$ cat config.mk
export PLATFORM = asap7
export DESIGN_NAME = sobel_wr_packer_flat
export DESIGN_NICKNAME = d
export VERILOG_FILES = /design/src/rtl/sobel_wr_packer_if.sv /design/src/rtl/sobel_wr_packer.sv /design/src/flat_wrapper.sv
export SDC_FILE = /design/constraint.sdc
export NUM_CORES = 2
export LEC_CHECK = 0
export BUFFER_PORTS_ARGS = -buffer_cell BUFx2_ASAP7_75t_R
export CORE_MARGIN = 1.2
export CORE_UTILIZATION = 45
export CORNER = TC
export DETAILED_ROUTE_END_ITERATION = 8
export GPL_TIMING_DRIVEN = 0
export PLACE_DENSITY_LB_ADDON = 0.3
export RECOVER_POWER = 25
export SETUP_SLACK_MARGIN = 15.0
export SYNTH_ARGS = -nofsm -noshare
export SYNTH_HDL_FRONTEND = slang
export SYNTH_SLANG_ARGS = --single-unit
export TNS_END_PERCENT = 5
$ cat constraint.sdc
# times in ps, capacitances in fF
create_clock -name CLK -period 530 [get_ports CLK]
set_input_delay 26.5 -clock CLK [delete_from_list [all_inputs] [get_ports CLK]]
set_output_delay 26.5 -clock CLK [all_outputs]
set_load 0.5 [all_outputs]
$ cat src/rtl/sobel_wr_packer_if.sv
// Bus bundle between the Sobel filter, the write packer and the memory write port.
// Handshake: a word transfers on a CLK edge where OUT_VALID && OUT_READY; OUT_VALID never waits on OUT_READY.
interface sobel_wr_packer_if #(
    parameter int QDEPTH = 16
);
    localparam int LW = $clog2(QDEPTH) + 1;

    logic          FRAME_SYNC;
    logic          IN_VALID;
    logic [7:0]    IN_R;
    logic [7:0]    IN_G;
    logic [7:0]    IN_B;
    logic          OUT_VALID;
    logic          OUT_READY;
    logic [127:0]  OUT_DATA;
    logic [31:0]   OUT_ADDR;
    logic [LW-1:0] LEVEL;
    logic          OVERFLOW;
    logic          FRAME_DONE;
    logic          BUF_SEL;

    modport master (
        output FRAME_SYNC, IN_VALID, IN_R, IN_G, IN_B, OUT_READY,
        input  OUT_VALID, OUT_DATA, OUT_ADDR, LEVEL, OVERFLOW, FRAME_DONE, BUF_SEL
    );

    modport slave (
        input  FRAME_SYNC, IN_VALID, IN_R, IN_G, IN_B, OUT_READY,
        output OUT_VALID, OUT_DATA, OUT_ADDR, LEVEL, OVERFLOW, FRAME_DONE, BUF_SEL
    );
endinterface

$ cat src/rtl/sobel_wr_packer.sv
// Packs Sobel result pixels four at a time into addressed 128-bit words and queues them for memory.
// Optional double buffering of frames is enabled with the macro SOBEL_WRPACK_DBUF_EN.
module sobel_wr_packer #(
    parameter int          IMG_W     = 1600,
    parameter int          IMG_H     = 900,
    parameter logic [31:0] BASE_ADDR = 32'h0000_0000,
    parameter int          QDEPTH    = 16
) (
    input logic              CLK,
    input logic              RST_N,
    sobel_wr_packer_if.slave bus
);
    localparam int XW = (IMG_W > 1) ? $clog2(IMG_W) : 1;
    localparam int YW = (IMG_H > 1) ? $clog2(IMG_H) : 1;
    localparam int AW = $clog2(QDEPTH);
    localparam int LW = AW + 1;

    localparam logic [XW-1:0] X_LAST      = XW'(IMG_W - 1);
    localparam logic [YW-1:0] Y_LAST      = YW'(IMG_H - 1);
    localparam logic [LW-1:0] DEPTH_L     = LW'(QDEPTH);
    localparam logic [31:0]   LINE_BYTES  = 32'(IMG_W * 4);
    localparam logic [31:0]   FRAME_BYTES = 32'(IMG_W * IMG_H * 4);

    logic [XW-1:0]  r_x;
    logic [YW-1:0]  r_y;
    logic [95:0]    r_part;
    logic           r_ovf;
    logic           r_done;
    logic [127:0]   r_mem_data [QDEPTH];
    logic [31:0]    r_mem_addr [QDEPTH];
    logic [AW-1:0]  r_wr_ptr;
    logic [AW-1:0]  r_rd_ptr;
    logic [LW-1:0]  r_level;

    logic           w_buf_sel;
    logic [31:0]    w_pix;
    logic [1:0]     w_slot;
    logic           w_fill;
    logic           w_last;
    logic [127:0]   w_word;
    logic [31:0]    w_addr;
    logic           w_valid;
    logic           w_pop;
    logic           w_push_ok;

    // IMG_W is a multiple of 4 and FRAME_SYNC realigns X, so the pack slot is simply X mod 4.
    assign w_pix   = {8'h00, bus.IN_R, bus.IN_G, bus.IN_B};
    assign w_slot  = r_x[1:0];
    assign w_fill  = bus.IN_VALID && !bus.FRAME_SYNC && (w_slot == 2'd3);
    assign w_last  = (r_x == X_LAST) && (r_y == Y_LAST);
    assign w_word  = {w_pix, r_part};
    assign w_addr  = BASE_ADDR
                   + (w_buf_sel ? FRAME_BYTES : 32'd0)
                   + (32'(r_y) * LINE_BYTES)
                   + ((32'(r_x) & ~32'd3) << 2);

    assign w_valid   = (r_level != '0);
    assign w_pop     = w_valid && bus.OUT_READY;
    assign w_push_ok = w_fill && ((r_level != DEPTH_L) || w_pop);

`ifdef SOBEL_WRPACK_DBUF_EN
    logic r_buf;

    always_ff @(posedge CLK) begin
        if (!RST_N) begin
            r_buf <= 1'b0;
        end else if (w_fill && w_last) begin
            r_buf <= ~r_buf;
        end
    end

    assign w_buf_sel = r_buf;
`else
    assign w_buf_sel = 1'b0;
`endif

    // Pixel position and partial word; FRAME_SYNC takes priority over the strobe's position.
    always_ff @(posedge CLK) begin
        if (!RST_N) begin
            r_x    <= '0;
            r_y    <= '0;
            r_part <= '0;
            r_done <= 1'b0;
        end else begin
            r_done <= w_fill && w_last;
            if (bus.FRAME_SYNC) begin
                r_y <= '0;
                if (bus.IN_VALID) begin
                    r_x          <= XW'(1);
                    r_part[31:0] <= w_pix;
                end else begin
                    r_x <= '0;
                end
            end else if (bus.IN_VALID) begin
                case (w_slot)
                    2'd0:    r_part[31:0]  <= w_pix;
                    2'd1:    r_part[63:32] <= w_pix;
                    2'd2:    r_part[95:64] <= w_pix;
                    default: r_part        <= r_part;
                endcase
                if (r_x == X_LAST) begin
                    r_x <= '0;
                    r_y <= (r_y == Y_LAST) ? '0 : r_y + YW'(1);
                end else begin
                    r_x <= r_x + XW'(1);
                end
            end
        end
    end

    // Word FIFO; a full queue still accepts a push when the head leaves in the same cycle.
    always_ff @(posedge CLK) begin
        if (!RST_N) begin
            r_wr_ptr <= '0;
            r_rd_ptr <= '0;
            r_level  <= '0;
            r_ovf    <= 1'b0;
        end else begin
            if (w_push_ok) begin
                r_mem_data[r_wr_ptr] <= w_word;
                r_mem_addr[r_wr_ptr] <= w_addr;
                r_wr_ptr             <= r_wr_ptr + AW'(1);
            end
            if (w_pop) begin
                r_rd_ptr <= r_rd_ptr + AW'(1);
            end
            case ({w_push_ok, w_pop})
                2'b10:   r_level <= r_level + LW'(1);
                2'b01:   r_level <= r_level - LW'(1);
                default: r_level <= r_level;
            endcase
            if (w_fill && !w_push_ok) begin
                r_ovf <= 1'b1;
            end
        end
    end

    assign bus.OUT_VALID  = w_valid;
    assign bus.OUT_DATA   = w_valid ? r_mem_data[r_rd_ptr] : '0;
    assign bus.OUT_ADDR   = w_valid ? r_mem_addr[r_rd_ptr] : '0;
    assign bus.LEVEL      = r_level;
    assign bus.OVERFLOW   = r_ovf;
    assign bus.FRAME_DONE = r_done;
    assign bus.BUF_SEL    = w_buf_sel;
endmodule

$ cat src/flat_wrapper.sv
// flat-port wrapper written by rule: the top's interface ports become plain ports
module sobel_wr_packer_flat 
#(
    parameter int          IMG_W     = 1600,
    parameter int          IMG_H     = 900,
    parameter logic [31:0] BASE_ADDR = 32'h0000_0000,
    parameter int          QDEPTH    = 16
)
  (CLK, RST_N, bus_FRAME_SYNC, bus_IN_VALID, bus_IN_R, bus_IN_G, bus_IN_B, bus_OUT_READY, bus_OUT_VALID, bus_OUT_DATA, bus_OUT_ADDR, bus_LEVEL, bus_OVERFLOW, bus_FRAME_DONE, bus_BUF_SEL);
  sobel_wr_packer_if #(.QDEPTH(QDEPTH)) bus_i ();
  input logic CLK;
  input logic RST_N;
  input wire logic [$bits(bus_i.FRAME_SYNC)-1:0] bus_FRAME_SYNC;
  input wire logic [$bits(bus_i.IN_VALID)-1:0] bus_IN_VALID;
  input wire logic [$bits(bus_i.IN_R)-1:0] bus_IN_R;
  input wire logic [$bits(bus_i.IN_G)-1:0] bus_IN_G;
  input wire logic [$bits(bus_i.IN_B)-1:0] bus_IN_B;
  input wire logic [$bits(bus_i.OUT_READY)-1:0] bus_OUT_READY;
  output wire logic [$bits(bus_i.OUT_VALID)-1:0] bus_OUT_VALID;
  output wire logic [$bits(bus_i.OUT_DATA)-1:0] bus_OUT_DATA;
  output wire logic [$bits(bus_i.OUT_ADDR)-1:0] bus_OUT_ADDR;
  output wire logic [$bits(bus_i.LEVEL)-1:0] bus_LEVEL;
  output wire logic [$bits(bus_i.OVERFLOW)-1:0] bus_OVERFLOW;
  output wire logic [$bits(bus_i.FRAME_DONE)-1:0] bus_FRAME_DONE;
  output wire logic [$bits(bus_i.BUF_SEL)-1:0] bus_BUF_SEL;
  assign bus_i.FRAME_SYNC = bus_FRAME_SYNC;
  assign bus_i.IN_VALID = bus_IN_VALID;
  assign bus_i.IN_R = bus_IN_R;
  assign bus_i.IN_G = bus_IN_G;
  assign bus_i.IN_B = bus_IN_B;
  assign bus_i.OUT_READY = bus_OUT_READY;
  assign bus_OUT_VALID = bus_i.OUT_VALID;
  assign bus_OUT_DATA = bus_i.OUT_DATA;
  assign bus_OUT_ADDR = bus_i.OUT_ADDR;
  assign bus_LEVEL = bus_i.LEVEL;
  assign bus_OVERFLOW = bus_i.OVERFLOW;
  assign bus_FRAME_DONE = bus_i.FRAME_DONE;
  assign bus_BUF_SEL = bus_i.BUF_SEL;
  sobel_wr_packer #(.IMG_W(IMG_W), .IMG_H(IMG_H), .BASE_ADDR(BASE_ADDR), .QDEPTH(QDEPTH)) u_core (.CLK(CLK), .RST_N(RST_N), .bus(bus_i));
endmodule
==> results.md <==
| Metric | This run |
| --- | --- |
| Cell types with the highest counts after synthesis | DFFHQNx1_ASAP7_75t_R, NAND2x1_ASAP7_75t_R, BUFx2_ASAP7_75t_R |
| Routability congestion estimate | 0.660 |
| Post-synthesis register bit count | 1,952 |
| Data arrival at the endpoint of the critical path | 628 ps |
| Final Max Tran Viols | 0 |
| Routed len/inst | 4.03 um |
| Net count, final | 11.1k |
| Final critical path time including I/O delays and setup | 537 ps |
| Max_cap viols | 0 |
| Final global-route overflow total | 0 |
| Critical path start-end classification | reg2reg |
| Wire length on M2 | 15.3 mm |
| Fraction of the yosys area taken by sequential cells | 41.6% |
| Maximum number of pins on one net before global-route repair | 26 |
| GRT Util Overall | 16.5% |
| Hold crit path type | in2reg |
| Clock latency reported for the late side of the worst-skew pair | 115 ps |
| Post-Syn Area | 1370 sq um |
| Utilization after layout | 48.9% |
| Leakage power figure | 1650 nW |
| Register-to-Register Setup Slack | -7 ps |
| Clk buf depth | 3 |
| CTS root buffer | BUFx16f_ASAP7_75t_R |
| Clock Sink Count | 1,952 |
| Critical path launch point type | flop |
| Number of buffer cells added on primary ports | 125 |
| Count of yosys warnings during synthesis | 1 |
| Number of global-route vias before repair | 88.8k |
| Area of the core | 3020 sq um |
| Worst-Margin Slew | 198 ps |
| Initial detailed-routing violation count | 2,462 |
| Overall die width | 57.5 um |
| Most used standard cell by instance count after synthesis | DFFHQNx1_ASAP7_75t_R |
| Violations in the final reports | setup timing |
| Share of flip-flops with an asynchronous set or reset after synthesis | 0% |
| Sequential cell area in the final layout | 569 sq um |
| Initial core utilization | 45.3% |
| H-tree Lvls | 3 |
| Peak Freq | 1.86 GHz |
| Area of the multi-input gates | 679 sq um |
| Number of fill cells in the layout | 14.9k |
| Final hold viol count | 0 |
| # diodes | 0 |
| VDD IR-drop max | 5.20 mV |
| Type of element capturing the critical path | flop |
| Fraction of layout cells with a size suffix above 1 | 39.5% |
| Final setup violation count | 34 |
| Global-route wire length before repair | 63.6 mm |
| Wire length on M3 | 22.2 mm |
| Total Power | 11.6 mW |
| Half-perimeter wire length after detailed placement | 34.3 mm |
| Post-synthesis area per instance | 0.128 sq um |
| Worst slew margin | 38.0% |
| I/O pin count | 198 |
| Total detailed-routing wirelength | 47.6 mm |
| PwrDens | 7860 nW/um^2 |
| Top flip-flop cell by instance count after synthesis | DFFHQNx1_ASAP7_75t_R |
| Chip Height | 57.5 um |
| Status | finished, violations left |
| Critical path fanouts, max | 10 |
| DR vias/cell | 9.11 |
| Clock tree from TritonCTS | done |
| Total number of placement rows | 203 |
| First drt pass iteration count | 6 |
| Cell taking the most area after synthesis | DFFHQNx1_ASAP7_75t_R |
| Synthesized netlist cell count | 10.7k |
| Leading cell types by total area after synthesis | DFFHQNx1_ASAP7_75t_R, NAND2x1_ASAP7_75t_R, OA211x2_ASAP7_75t_R |
| Share of the synthesized area in the top cell type | 41.6% |
| Total via count in the routed design | 107k |
| Area enclosed by the die boundary | 3310 sq um |
| Area overhead of the layout relative to synthesis | 7.80% |
| Number of nets still failing antenna checks after routing | 0 |
| Distinct cell type count of the synthesized netlist | 43 |
| Required time at the worst-slack endpoint | 621 ps |
| Max Clock Skew | 15.3 ps |
| Unrepaired setup endpoints after global routing | yes |
| DRC errors left | 0 |
| CTS clock-pin slew for the worst setup and hold paths | 22 ps |
| Post-route clock period utilization | 101% |
| Min setup slack post-route | -6.53 ps |
| Routed length on M4 | 8.14 mm |
| Number of buffers created by CTS | 105 |
-- path summary, 6_finish.rpt --
check                                               to                                from  cells past startpoint
setup / recovery    u_core.r_mem_addr[4][21]$_DFFE_PP_          u_core.r_y[1]$_SDFFE_PP0P_                     17
hold / removal    u_core.r_mem_data[15][102]$_DFFE_PP_                         bus_IN_R[6]                      5
setup reg to reg    u_core.r_mem_addr[4][21]$_DFFE_PP_          u_core.r_y[1]$_SDFFE_PP0P_                     17
hold reg to reg     u_core.r_mem_data[2][12]$_DFFE_PP_  u_core.r_mem_data[2][12]$_DFFE_PP_                      1
-- where the power goes --
part           switching, mW  total (mW)  internal, mW  leakage [nW]
combinational           1.65        3.00          1.36          1130
sequential            0.0208        4.42          4.39           419
clock                   1.66        4.17          2.50          98.4
total                   3.33        11.6          8.25          1650
-- critical path: stages, from the launching register on --
cell	delay, ps
DFFHQNx2_ASAP7_75t_R	72
INVx2_ASAP7_75t_R	19
AND2x4_ASAP7_75t_R	22
XNOR2x2_ASAP7_75t_R	34
XNOR2x2_ASAP7_75t_R	30
FAx1_ASAP7_75t_R	20
INVx1_ASAP7_75t_R	19
FAx1_ASAP7_75t_R	27
AND3x1_ASAP7_75t_R	26
OR4x1_ASAP7_75t_R	50
AO21x1_ASAP7_75t_R	32
AO211x2_ASAP7_75t_R	27
AOI211x1_ASAP7_75t_R	22
BUFx6f_ASAP7_75t_R	25
AO21x1_ASAP7_75t_R	21
BUFx6f_ASAP7_75t_R	20
BUFx12f_ASAP7_75t_R	20
AO31x2_ASAP7_75t_R	23
-- layout by cell type, fill, tap and decap left out, types with 3 or more instances in the layout --
master	count
DFFHQNx1_ASAP7_75t_R	1949
NAND2x1_ASAP7_75t_R	1561
BUFx2_ASAP7_75t_R	1228
OA21x2_ASAP7_75t_R	1044
OA211x2_ASAP7_75t_R	1001
AOI21x1_ASAP7_75t_R	774
INVx1_ASAP7_75t_R	768
AND2x2_ASAP7_75t_R	670
AO21x1_ASAP7_75t_R	471
AND3x1_ASAP7_75t_R	463
OR3x1_ASAP7_75t_R	377
OAI21x1_ASAP7_75t_R	203
BUFx24_ASAP7_75t_R	119
NOR2x1_ASAP7_75t_R	110
BUFx3_ASAP7_75t_R	109
TIELOx1_ASAP7_75t_R	46
BUFx4f_ASAP7_75t_R	40
BUFx6f_ASAP7_75t_R	29
XNOR2x2_ASAP7_75t_R	26
OR2x2_ASAP7_75t_R	22
INVx3_ASAP7_75t_R	21
BUFx10_ASAP7_75t_R	19
AO31x2_ASAP7_75t_R	18
XOR2x2_ASAP7_75t_R	15
AND4x1_ASAP7_75t_R	10
BUFx12f_ASAP7_75t_R	10
OR4x1_ASAP7_75t_R	8
NOR2x2_ASAP7_75t_R	6
FAx1_ASAP7_75t_R	6
OA22x2_ASAP7_75t_R	5
INVx5_ASAP7_75t_R	5
NAND3x1_ASAP7_75t_R	4
AOI211x1_ASAP7_75t_R	4
INVx2_ASAP7_75t_R	3
OA31x2_ASAP7_75t_R	3
AO22x1_ASAP7_75t_R	3
DFFHQNx2_ASAP7_75t_R	3
INVx6_ASAP7_75t_R	3
-- timing repair --
item                                   in CTS  in global routing
setup buffers                              16                  7
hold buffers                               84                  0
endpoints found under the hold margin     297                  0
pin swaps                                  14                 10
setup endpoints to repair                 456                384
gates resized for setup                   205                 52
-- final cells by class --
type | instances | share of cell area, %
Timing Repair Buffer | 234 | 1.19
Inverter | 773 | 2.30
Tie cell | 46 | 0.137
Buffer | 1160 | 6.17
Sequential cell | 1952 | 38.6
Clock buffer | 164 | 3.98
Clock inverter | 34 | 0.294
Multi-Input combinational cell | 6821 | 46.1
Tap cell | 611 | 1.21
-- cells by family after synthesis --
kind of cell             count (synthesis)  synth area share, %
AO/OA/AOI/OAI                         3534                 28.3
XOR/XNOR                                42                0.494
adder cells (fa/ha/maj)                  8                0.109
buffers and inverters                 1933                 8.71
flip-flops                            1952                 41.6
other                                    1              0.00320
AND/OR/NAND/NOR                       3237                 20.8
-- routing by layer --
metal	track usage [%]	part of all wire [%]
M2	35.9	32
M4	8.02	17
M5	3.66	3.6
M3	33.0	47
M7	0.278	0.19
M6	0.288	0.33
-- sequential cells by signal (all words and copies together), names as in the netlist, named ones only --
name and flops:
u_core.r_wr_ptr 4, u_core.r_mem_addr 304, u_core.bus.LEVEL 5, u_core.r_y 10
u_core.r_mem_data 1536, u_core.r_part 72, u_core.bus.FRAME_DONE 1, u_core.r_x 11
u_core.r_rd_ptr 4, u_core.bus.OVERFLOW 1
-- through the flow --
step | worst slack (ps) | instance area (sq um) | hold slack, ps | std cells | TNS [ps]
6_report | -6.53 | 1470 | 21.1 | 11800 | -107
5_1_grt | -22.1 | 1470 | 13.8 | 11800 | -1076
4_1_cts | -9.76 | 1470 | 1.74 | 11800 | -88.2
3_5_place_dp | -70.6 | 1400 | 52.2 | 11500 | -11317
3_3_place_gp | -67.1 | 1400 | 51.6 | 11500 | -10146
2_1_floorplan | -15.2 | 1370 | 39.3 | 10800 | -437
(Power assumes the default switching activity.)
